==> config.mk <==
export PLATFORM = ihp-sg13g2
export DESIGN_NAME = fifo_sync
export DESIGN_NICKNAME = d
export VERILOG_FILES = /design/src/rtl/fifo_pkg.sv /design/src/rtl/fifo_ptr.sv /design/src/rtl/fifo_sync.sv
export SDC_FILE = /design/constraint.sdc
export NUM_CORES = 1
export LEC_CHECK = 0
export CORE_MARGIN = 20
export CORE_UTILIZATION = 60
export DETAILED_ROUTE_END_ITERATION = 16
export DONT_BUFFER_PORTS = 1
export PLACE_DENSITY = 0.8
export SKIP_CTS_REPAIR_TIMING = 1
export SLEW_MARGIN = 20
export SYNTH_ARGS = -nofsm -noshare
export SYNTH_HDL_FRONTEND = slang
export SYNTH_SLANG_ARGS = --single-unit
==> constraint.sdc <==
create_clock -name clk -period 1.6 [get_ports clk]
set_clock_uncertainty 0.2 [all_clocks]
set_input_delay 0.32 -clock clk [delete_from_list [all_inputs] [get_ports clk]]
set_output_delay 0.32 -clock clk [all_outputs]
set_load 0.03 [all_outputs]
==> src/rtl/fifo_pkg.sv <==
// Shared sizing helpers and the pointer wrap rule for the synchronous FIFO.
// The operation enum names what one clock edge does to the occupancy count.
package fifo_pkg;

    typedef enum logic [1:0] {
        OP_IDLE  = 2'b00,
        OP_READ  = 2'b01,
        OP_WRITE = 2'b10,
        OP_BOTH  = 2'b11
    } fifo_op_e;

    // Pointer width for a given depth; never narrower than one bit.
    function automatic int unsigned ptr_width(input int unsigned depth);
        return (depth < 2) ? 1 : $clog2(depth);
    endfunction

    // Count width: must hold the value DEPTH itself, not just DEPTH-1.
    function automatic int unsigned count_width(input int unsigned depth);
        return $clog2(depth + 1);
    endfunction

    // Increment with an explicit wrap so non-power-of-two depths work.
    function automatic int unsigned ptr_wrap(input int unsigned ptr, input int unsigned depth);
        return (ptr >= depth - 1) ? 0 : ptr + 1;
    endfunction

endpackage

==> src/rtl/fifo_ptr.sv <==
// Circular index for the FIFO storage; advances by one on inc and wraps
// from DEPTH-1 back to 0.
module fifo_ptr
    import fifo_pkg::*;
#(
    parameter int DEPTH = 5
) (
    input  logic                      clk,
    input  logic                      rst,
    input  logic                      inc,
    output logic [$clog2(DEPTH)-1:0]  ptr
);

    localparam int PW = $clog2(DEPTH);

    always_ff @(posedge clk or posedge rst) begin
        if (rst) begin
            ptr <= '0;
        end else if (inc) begin
            ptr <= PW'(ptr_wrap(32'(ptr), DEPTH));
        end
    end

endmodule

==> src/rtl/fifo_sync.sv <==
// Single-clock FIFO using every storage slot; status flags come from the
// occupancy count rather than from a pointer comparison.
module fifo_sync
    import fifo_pkg::*;
#(
    parameter int WIDTH    = 8,
    parameter int DEPTH    = 5,
    parameter int AF_LEVEL = DEPTH - 1,
    parameter int AE_LEVEL = 1
) (
    input  logic                         clk,
    input  logic                         rst,
    input  logic                         wr_en,
    input  logic [WIDTH-1:0]             wr_data,
    input  logic                         rd_en,
    output logic [WIDTH-1:0]             rd_data,
    output logic                         full,
    output logic                         empty,
    output logic                         almost_full,
    output logic                         almost_empty,
    output logic [$clog2(DEPTH+1)-1:0]   count,
    output logic                         overflow,
    output logic                         underflow
);

    localparam int PW = $clog2(DEPTH);
    localparam int CW = $clog2(DEPTH + 1);

    logic [PW-1:0]    w_ptr;
    logic [PW-1:0]    r_ptr;
    logic [CW-1:0]    count_reg;
    logic [CW-1:0]    count_next;
    logic [WIDTH-1:0] rd_data_reg;
    logic             overflow_reg;
    logic             underflow_reg;
    logic             wr_ok;
    logic             rd_ok;
    fifo_op_e         op;

    logic [WIDTH-1:0] mem [DEPTH];

    // A write into a full FIFO is still taken when a read frees a slot on
    // the same edge; a read from an empty FIFO is never taken.
    always_comb begin
        wr_ok = wr_en && (!full || rd_en);
        rd_ok = rd_en && !empty;
        op    = OP_IDLE;
        if (wr_ok && rd_ok) begin
            op = OP_BOTH;
        end else if (wr_ok) begin
            op = OP_WRITE;
        end else if (rd_ok) begin
            op = OP_READ;
        end
    end

    always_comb begin
        count_next = count_reg;
        case (op)
            OP_WRITE: count_next = count_reg + CW'(1);
            OP_READ:  count_next = count_reg - CW'(1);
            default:  count_next = count_reg;
        endcase
    end

    fifo_ptr #(.DEPTH(DEPTH)) u_wr_ptr (
        .clk (clk),
        .rst (rst),
        .inc (wr_ok),
        .ptr (w_ptr)
    );

    fifo_ptr #(.DEPTH(DEPTH)) u_rd_ptr (
        .clk (clk),
        .rst (rst),
        .inc (rd_ok),
        .ptr (r_ptr)
    );

    // Storage carries no reset; its contents are only observable via rd_data.
    always_ff @(posedge clk) begin
        if (wr_ok) begin
            mem[w_ptr] <= wr_data;
        end
    end

    always_ff @(posedge clk or posedge rst) begin
        if (rst) begin
            count_reg     <= '0;
            rd_data_reg   <= '0;
            overflow_reg  <= 1'b0;
            underflow_reg <= 1'b0;
        end else begin
            count_reg     <= count_next;
            overflow_reg  <= wr_en && !wr_ok;
            underflow_reg <= rd_en && !rd_ok;
            if (rd_ok) begin
                rd_data_reg <= mem[r_ptr];
            end
        end
    end

    assign count        = count_reg;
    assign rd_data      = rd_data_reg;
    assign overflow     = overflow_reg;
    assign underflow    = underflow_reg;
    assign full         = (count_reg == CW'(DEPTH));
    assign empty        = (count_reg == '0);
    assign almost_full  = (count_reg >= CW'(AF_LEVEL));
    assign almost_empty = (count_reg <= CW'(AE_LEVEL));

endmodule

==> impl_metrics.json, run 1 <==
{
  "top_usage_layer": "Metal2",
  "hold_path_class": "in -> reg",
  "ys_seq_area_frac": 0.593,
  "post-route-util": 0.748,
  "yosys.area.top_type": "dfrbpq_1",
  "final_area_mm2": 0.00584,
  "tightestPinTransition_ns": 0.291,
  "crit_family": "buffers and inverters",
  "finalPower_mw": 6.02,
  "layout-drive-gt1-share": 0.106,
  "pre_cts_ws_ns": 0.0979,
  "placed_area_mm2": 0.00525,
  "ir_worst_vdd_v": 0.00807,
  "rsz0062_at_grt": "no",
  "die_area_mm2": 0.0169,
  "cts_max_level": 4,
  "die_width_um": 130,
  "critPathLaunchType": "flop",
  "tns_ns": 0,
  "grt_max_degree": 17,
  "synth.avg_cell_area_um2": 23.3,
  "cap_violations": 0,
  "dp.cells": 261,
  "clockBufferDepth": 2,
  "io_buffers": 0,
  "fillers": 311,
  "grt_pass1_vias": 1794,
  "synth_area_leaders": "dfrbpq_1 59%, mux2_1 15%, mux4_1 6.3%",
  "final-setup-viol-count": 0,
  "layout_setup_ws_ns": 0.0898,
  "wl_per_cell_um": 25.4,
  "clkSinkCount": 59,
  "grtUsageTotal": 0.0646,
  "syn_area_mm2": 0.00488,
  "synth_cells": 209,
  "dp_hpwl_um": 5400,
  "clock.fmax_ghz": 0.662,
  "drv_fanout": 1,
  "slew_headroom": 0.884,
  "critPathMaxStageDelay_ns": 0.18,
  "path_cells": "buf_1, nor3_1, buf_2",
  "wl_um": 7430,
  "layout_commonest_cell": "dfrbpq_1",
  "crit_type": "reg -> out",
  "vias": 1740,
  "rows": 23,
  "ant_nets": 0,
  "use_metal2": 0.169,
  "timing.final.crit_share": 0.944,
  "slowest_stage": "dfrbpq_1",
  "clock_latency_ns": 0.33,
  "seqCellArea_mm2": 0.00289,
  "critical_path_required_ns": 1.08,
  "place_congestion": 0.512,
  "drtIter0Drc": 103,
  "wl_metal4_um": 109,
  "wl_metal2_um": 4020,
  "antenna_found_initial": 0,
  "nets": 302,
  "cts_buffers": 17,
  "fin_hold_ws_ns": 0.00546,
  "ioPinCount": 29,
  "area_growth_pct": 19.7,
  "synth_top_area_frac": 0.593,
  "cts_tree": "done",
  "crit_arrival_ns": 0.99,
  "drtPass1Iterations": 4,
  "synth_cell_types": 28,
  "die_h_um": 130,
  "crit_fanout": 5,
  "path_clk_slew_ns": 0.03,
  "synth_warnings": 1,
  "tapCellCount": 0,
  "metal3_usage": 0.0987,
  "r2r_slack_ns": 0.22,
  "synth-seq-cells": 59,
  "leakagePower_nw": 166,
  "start_util": 0.625,
  "cp_num_buf_inv": 2,
  "power_density_mw_per_mm2": 1030,
  "cp-end-kind": "output port",
  "viasPerCell": 5.94,
  "fin_cells": 293,
  "drv_slew": 0,
  "violations": "max-fanout violations",
  "clockRootBuffer": "buf_4",
  "core_area_mm2": 0.00780,
  "remaining_drc_errors": 0,
  "final_cell_mix": "59 x dfrbpq_1, 40 x mux2_1, 40 x tiehi, 18 x inv_1, 17 x buf_1",
  "status": "finished, violations left",
  "period_needed_ns": 1.51,
  "multi_input_area_mm2": 0.00179,
  "wl_metal3_um": 3300,
  "grt-ovfl-total": 0,
  "grt_first_pass_wirelength_um": 11800,
  "largest_register_ffs": 40,
  "use_metal4": 0,
  "insertedDiodeCount": 0,
  "hold_viol": 0
}
## area by class of cell
type | count | share of cell area
clock inverter | 5 | 0.00466
tie | 40 | 0.0498
clock buffer | 17 | 0.0672
inverter | 13 | 0.0121
timing repair buffer | 36 | 0.0650
multi-input combinational | 123 | 0.306
sequential | 59 | 0.495
## worst register-to-register path, stage delays in order, from the launching register on
cell and delay [ns]:
dfrbpq_1 0.20, nand2_2 0.08, o21ai_1 0.24, buf_1 0.18
nor2b_1 0.06, buf_1 0.14, mux2_1 0.16
## worst paths after layout
check | from | end | depth (start not counted)
max | count[1] | empty | 3
min in group asynchronous | rst | rd_data[5] | 1
min | wr_en | count[0] | 2
max reg2reg | count[2] | mem[2][5] | 6
min reg2reg | count[0] | overflow | 2
max in group asynchronous | rst | u_wr_ptr.ptr[1] | 2
## metal layers
layer | vias up | part of all wire
Metal3 | 24 | 0.44
Metal5 | - | 0
Metal1 | 921 | -
Metal2 | 795 | 0.54
Metal4 | 0 | 0.015
## cells in the mapped netlist
cell type and count:
mux4_1 8, nand2b_1 11, o21ai_1 6, nand2_2 1, nand3b_1 1, dfrbpq_1 59, buf_2 2, a22oi_1 8
a21o_1 4, and3_1 1, mux2_2 1, nor3_2 2, nor2_1 6, inv_1 13, tiehi 1, a21oi_1 12
or2_1 1, buf_8 1, buf_1 9, and2_1 3, nor2b_1 4, nor3_1 7, nand2_1 3, or3_1 1
mux2_1 40, buf_4 1, nor4_2 1, a221oi_1 2
## cells by family (layout without fill, tap and decap cells)
| group | Yosys count | after routing | share of synthesized area |
|---|---|---|---|
| compound gates | 32 | 32 | 0.0677 |
| buf+inv | 26 | 71 | 0.0395 |
| flops | 59 | 59 | 0.593 |
| mux | 49 | 49 | 0.215 |
| other cells | 1 | 40 | 0.00149 |
| simple gates | 42 | 42 | 0.0830 |
## report_power, final
| part | total [mW] | switching (mW) | internal, mW |
|---|---|---|---|
| Sequential | 3.38 | 0.399 | 2.98 |
| Combinational | 1.45 | 0.618 | 0.835 |
| Clock | 1.18 | 0.423 | 0.761 |
| Total | 6.02 | 1.44 | 4.58 |
Note: power is estimated with default switching activity, not from simulation.
==> run 2: changes to the inputs <==
Settings changed: SYNTH_HIERARCHICAL from default to 1.
==> impl_metrics.json, run 2 <==
{
  "ioPinCount": 29,
  "status": "finished, violations left",
  "leakagePower_nw": 170,
  "syn_area_mm2": 0.00498,
  "cp.depth": 3,
  "crit_fanout": 8,
  "finalPower_mw": 5.99,
  "drv_slew": 0,
  "dp_hpwl_um": 5670,
  "power_frac_seq": 0.558,
  "final-setup-viol-count": 0,
  "yosys.area.top_type": "dfrbpq_1",
  "yosysMostFrequentCell": "dfrbpq_1",
  "clockBufferDepth": 2,
  "p_switching_mw": 1.45,
  "insertedDiodeCount": 0,
  "start_util": 0.632,
  "cts_max_level": 4,
  "synth_cell_types": 28,
  "largest_register_ffs": 40,
  "synth_warnings": 5,
  "grt_pass1_vias": 1776,
  "tns_ns": 0,
  "final_cell_mix": "59 x dfrbpq_1, 56 x mux2_1, 40 x tiehi, 20 x o21ai_1",
  "period_needed_ns": 1.52,
  "tightestPinTransition_ns": 0.552,
  "ys.flop_type": "dfrbpq_1",
  "power_density_mw_per_mm2": 1020,
  "nets": 317,
  "die_width_um": 131,
  "synthMuxAreaShare": 0.204,
  "synth_comb_area_leader": "multiplexers",
  "drtPass1Iterations": 4,
  "ant_nets": 0,
  "path_cells": "buf_2, or2_1, inv_1",
  "dp.cells": 272,
  "r2r_slack_ns": 0.10,
  "wl_um": 7880,
  "io_buffers": 0,
  "remaining_drc_errors": 0,
  "synth_area_leaders": "dfrbpq_1 58%, mux2_1 20%, o21ai_1 3.6%",
  "die_h_um": 131,
  "tapCellCount": 0,
  "whs_path_depth": 3,
  "p_int_mw": 4.54,
  "synth_compound_gate_area_share": 0.0837,
  "r2r_end": "count[2]",
  "crit_arrival_ns": 1.00,
  "layout_commonest_cell": "dfrbpq_1",
  "crit_type": "reg -> out",
  "grt-ovfl-total": 0,
  "clkSinkCount": 59,
  "hold_viol": 0,
  "hold_end": "count[0]",
  "synth-seq-cells": 59,
  "clock.fmax_ghz": 0.658,
  "cp_num_buf_inv": 2,
  "drtIter0Drc": 106,
  "reg2regPathDepth": 6,
  "fin_cells": 308,
  "grt_max_degree": 17,
  "path_clk_slew_ns": 0.03,
  "synth_cells": 228,
  "cap_violations": 0,
  "wl_metal4_um": 105,
  "clockRootBuffer": "buf_4",
  "seqCellArea_mm2": 0.00289,
  "wl_metal2_um": 4490,
  "fillers": 315,
  "crit_family": "buffers and inverters",
  "hp-start": "rd_en",
  "grtUsageTotal": 0.0657,
  "cts_buffers": 17,
  "timing.final.crit_share": 0.949,
  "synth.avg_cell_area_um2": 21.9,
  "reg2reg_from": "count[0]",
  "rsz0062_at_grt": "no",
  "combPwrFrac": 0.245,
  "multi_input_area_mm2": 0.00187,
  "yosys-top-cells-count": "59 x dfrbpq_1, 56 x mux2_1, 20 x o21ai_1",
  "wl_metal3_um": 3280,
  "layout-drive-gt1-share": 0.101,
  "place_congestion": 0.475,
  "drv_fanout": 1,
  "placed_area_mm2": 0.00524,
  "viasPerCell": 5.85,
  "slew_headroom": 0.780,
  "rows": 23,
  "synth_top_area_frac": 0.580,
  "clock_latency_ns": 0.33,
  "core_area_mm2": 0.00789,
  "cts_tree": "done",
  "synth_simple_gate_area_frac": 0.0860,
  "antenna_found_initial": 0,
  "cp-end-kind": "output port",
  "final_area_mm2": 0.00589,
  "violations": "max-fanout violations",
  "ys_seq_area_frac": 0.580,
  "critPathLaunchType": "flop",
  "ir_worst_vdd_v": 0.00734,
  "grt_first_pass_wirelength_um": 12100,
  "critical_path_required_ns": 1.08,
  "die_area_mm2": 0.0172,
  "wl_per_cell_um": 25.6,
  "area_growth_pct": 18.3,
  "clkPwrFrac": 0.197,
  "yosys.area_share.xor_xnor": 0,
  "vias": 1802,
  "hold_path_class": "in -> reg",
  "slowest_stage": "or2_1",
  "critPathMaxStageDelay_ns": 0.19,
  "netSwitchingFraction": 0.242
}
-- run 2: cell types whose count changed in the layout (fill, tap and decap cells not counted), sizes merged, moves of 3 or more --
| cell | previous run | this run |
|---|---|---|
| mux4 | 8 | 0 |
| or2 | 1 | 5 |
| a21o | 4 | 0 |
| nand3 | 0 | 3 |
| mux2 | 41 | 56 |
| a22oi | 8 | 12 |
| buf | 43 | 34 |
| nor2b | 4 | 11 |
| o21ai | 6 | 20 |
| dlygate4sd3 | 10 | 13 |
| nor3 | 9 | 1 |
-- run 2: power groups by stage --
stage          clock network [mW]  registers [mW]  logic, mW
5_1_grt                      1.24            3.41       1.61
3_5_place_dp                    0            3.38       1.42
3_3_place_gp                    0            3.35       1.38
2_1_floorplan                   0            3.28       1.19
6_report                     1.18            3.34       1.47
4_1_cts                      1.20            3.36       1.43
-- run 2: through the flow --
step	setup WS [ns]	utilization	hold slack, ns
2_1_floorplan	0.287	-	0.0827
3_3_place_gp	0.0172	0.665	0.106
3_5_place_dp	-0.0213	0.665	0.110
4_1_cts	-0.102	0.718	-0.109
5_1_grt	0.0115	0.747	0.0218
6_report	0.0811	0.747	0.0220
-- run 2: cell families after synthesis --
family	count (synthesis)
flip-flops	59
multiplexers	56
AND/OR/NAND/NOR	45
AO/OA/AOI/OAI	43
buffers and inverters	24
other	1
-- run 2: final cells by class --
type                    instances  share of cell area
inverters                      13              0.0132
clock inverters                 5             0.00462
multi-input cells             144               0.316
flip-flops and latches         59               0.490
tie cells                      40              0.0492
repair buffers                 30              0.0597
clock buffers                  17              0.0665
-- run 2: worst max-delay path by stage --
stage                   from           end  slack [ns]
finish              count[1]  almost_empty        0.08
CTS                 count[1]         empty       -0.10
floorplan           count[0]     mem[3][0]        0.29
global placement       rd_en     mem[2][2]        0.02
global route        count[0]      count[2]        0.01
detailed placement     rd_en     mem[2][2]       -0.02
-- run 2: worst reg2reg max path, stage by stage (launching register included) --
cell           delay (ns)
dfrbpq_1             0.18
buf_2                0.17
nand2b_1             0.16
nand2b_1             0.11
a21oi_1              0.07
nor3_1               0.11
dlygate4sd3_1        0.39
-- run 2: layer usage --
metal   part of all wire  vias up  GRT usage
Metal1                 -      969          -
Metal5                 0        -          0
Metal2              0.57      806      0.171
Metal3              0.42       27      0.101
Metal4             0.013        0          0
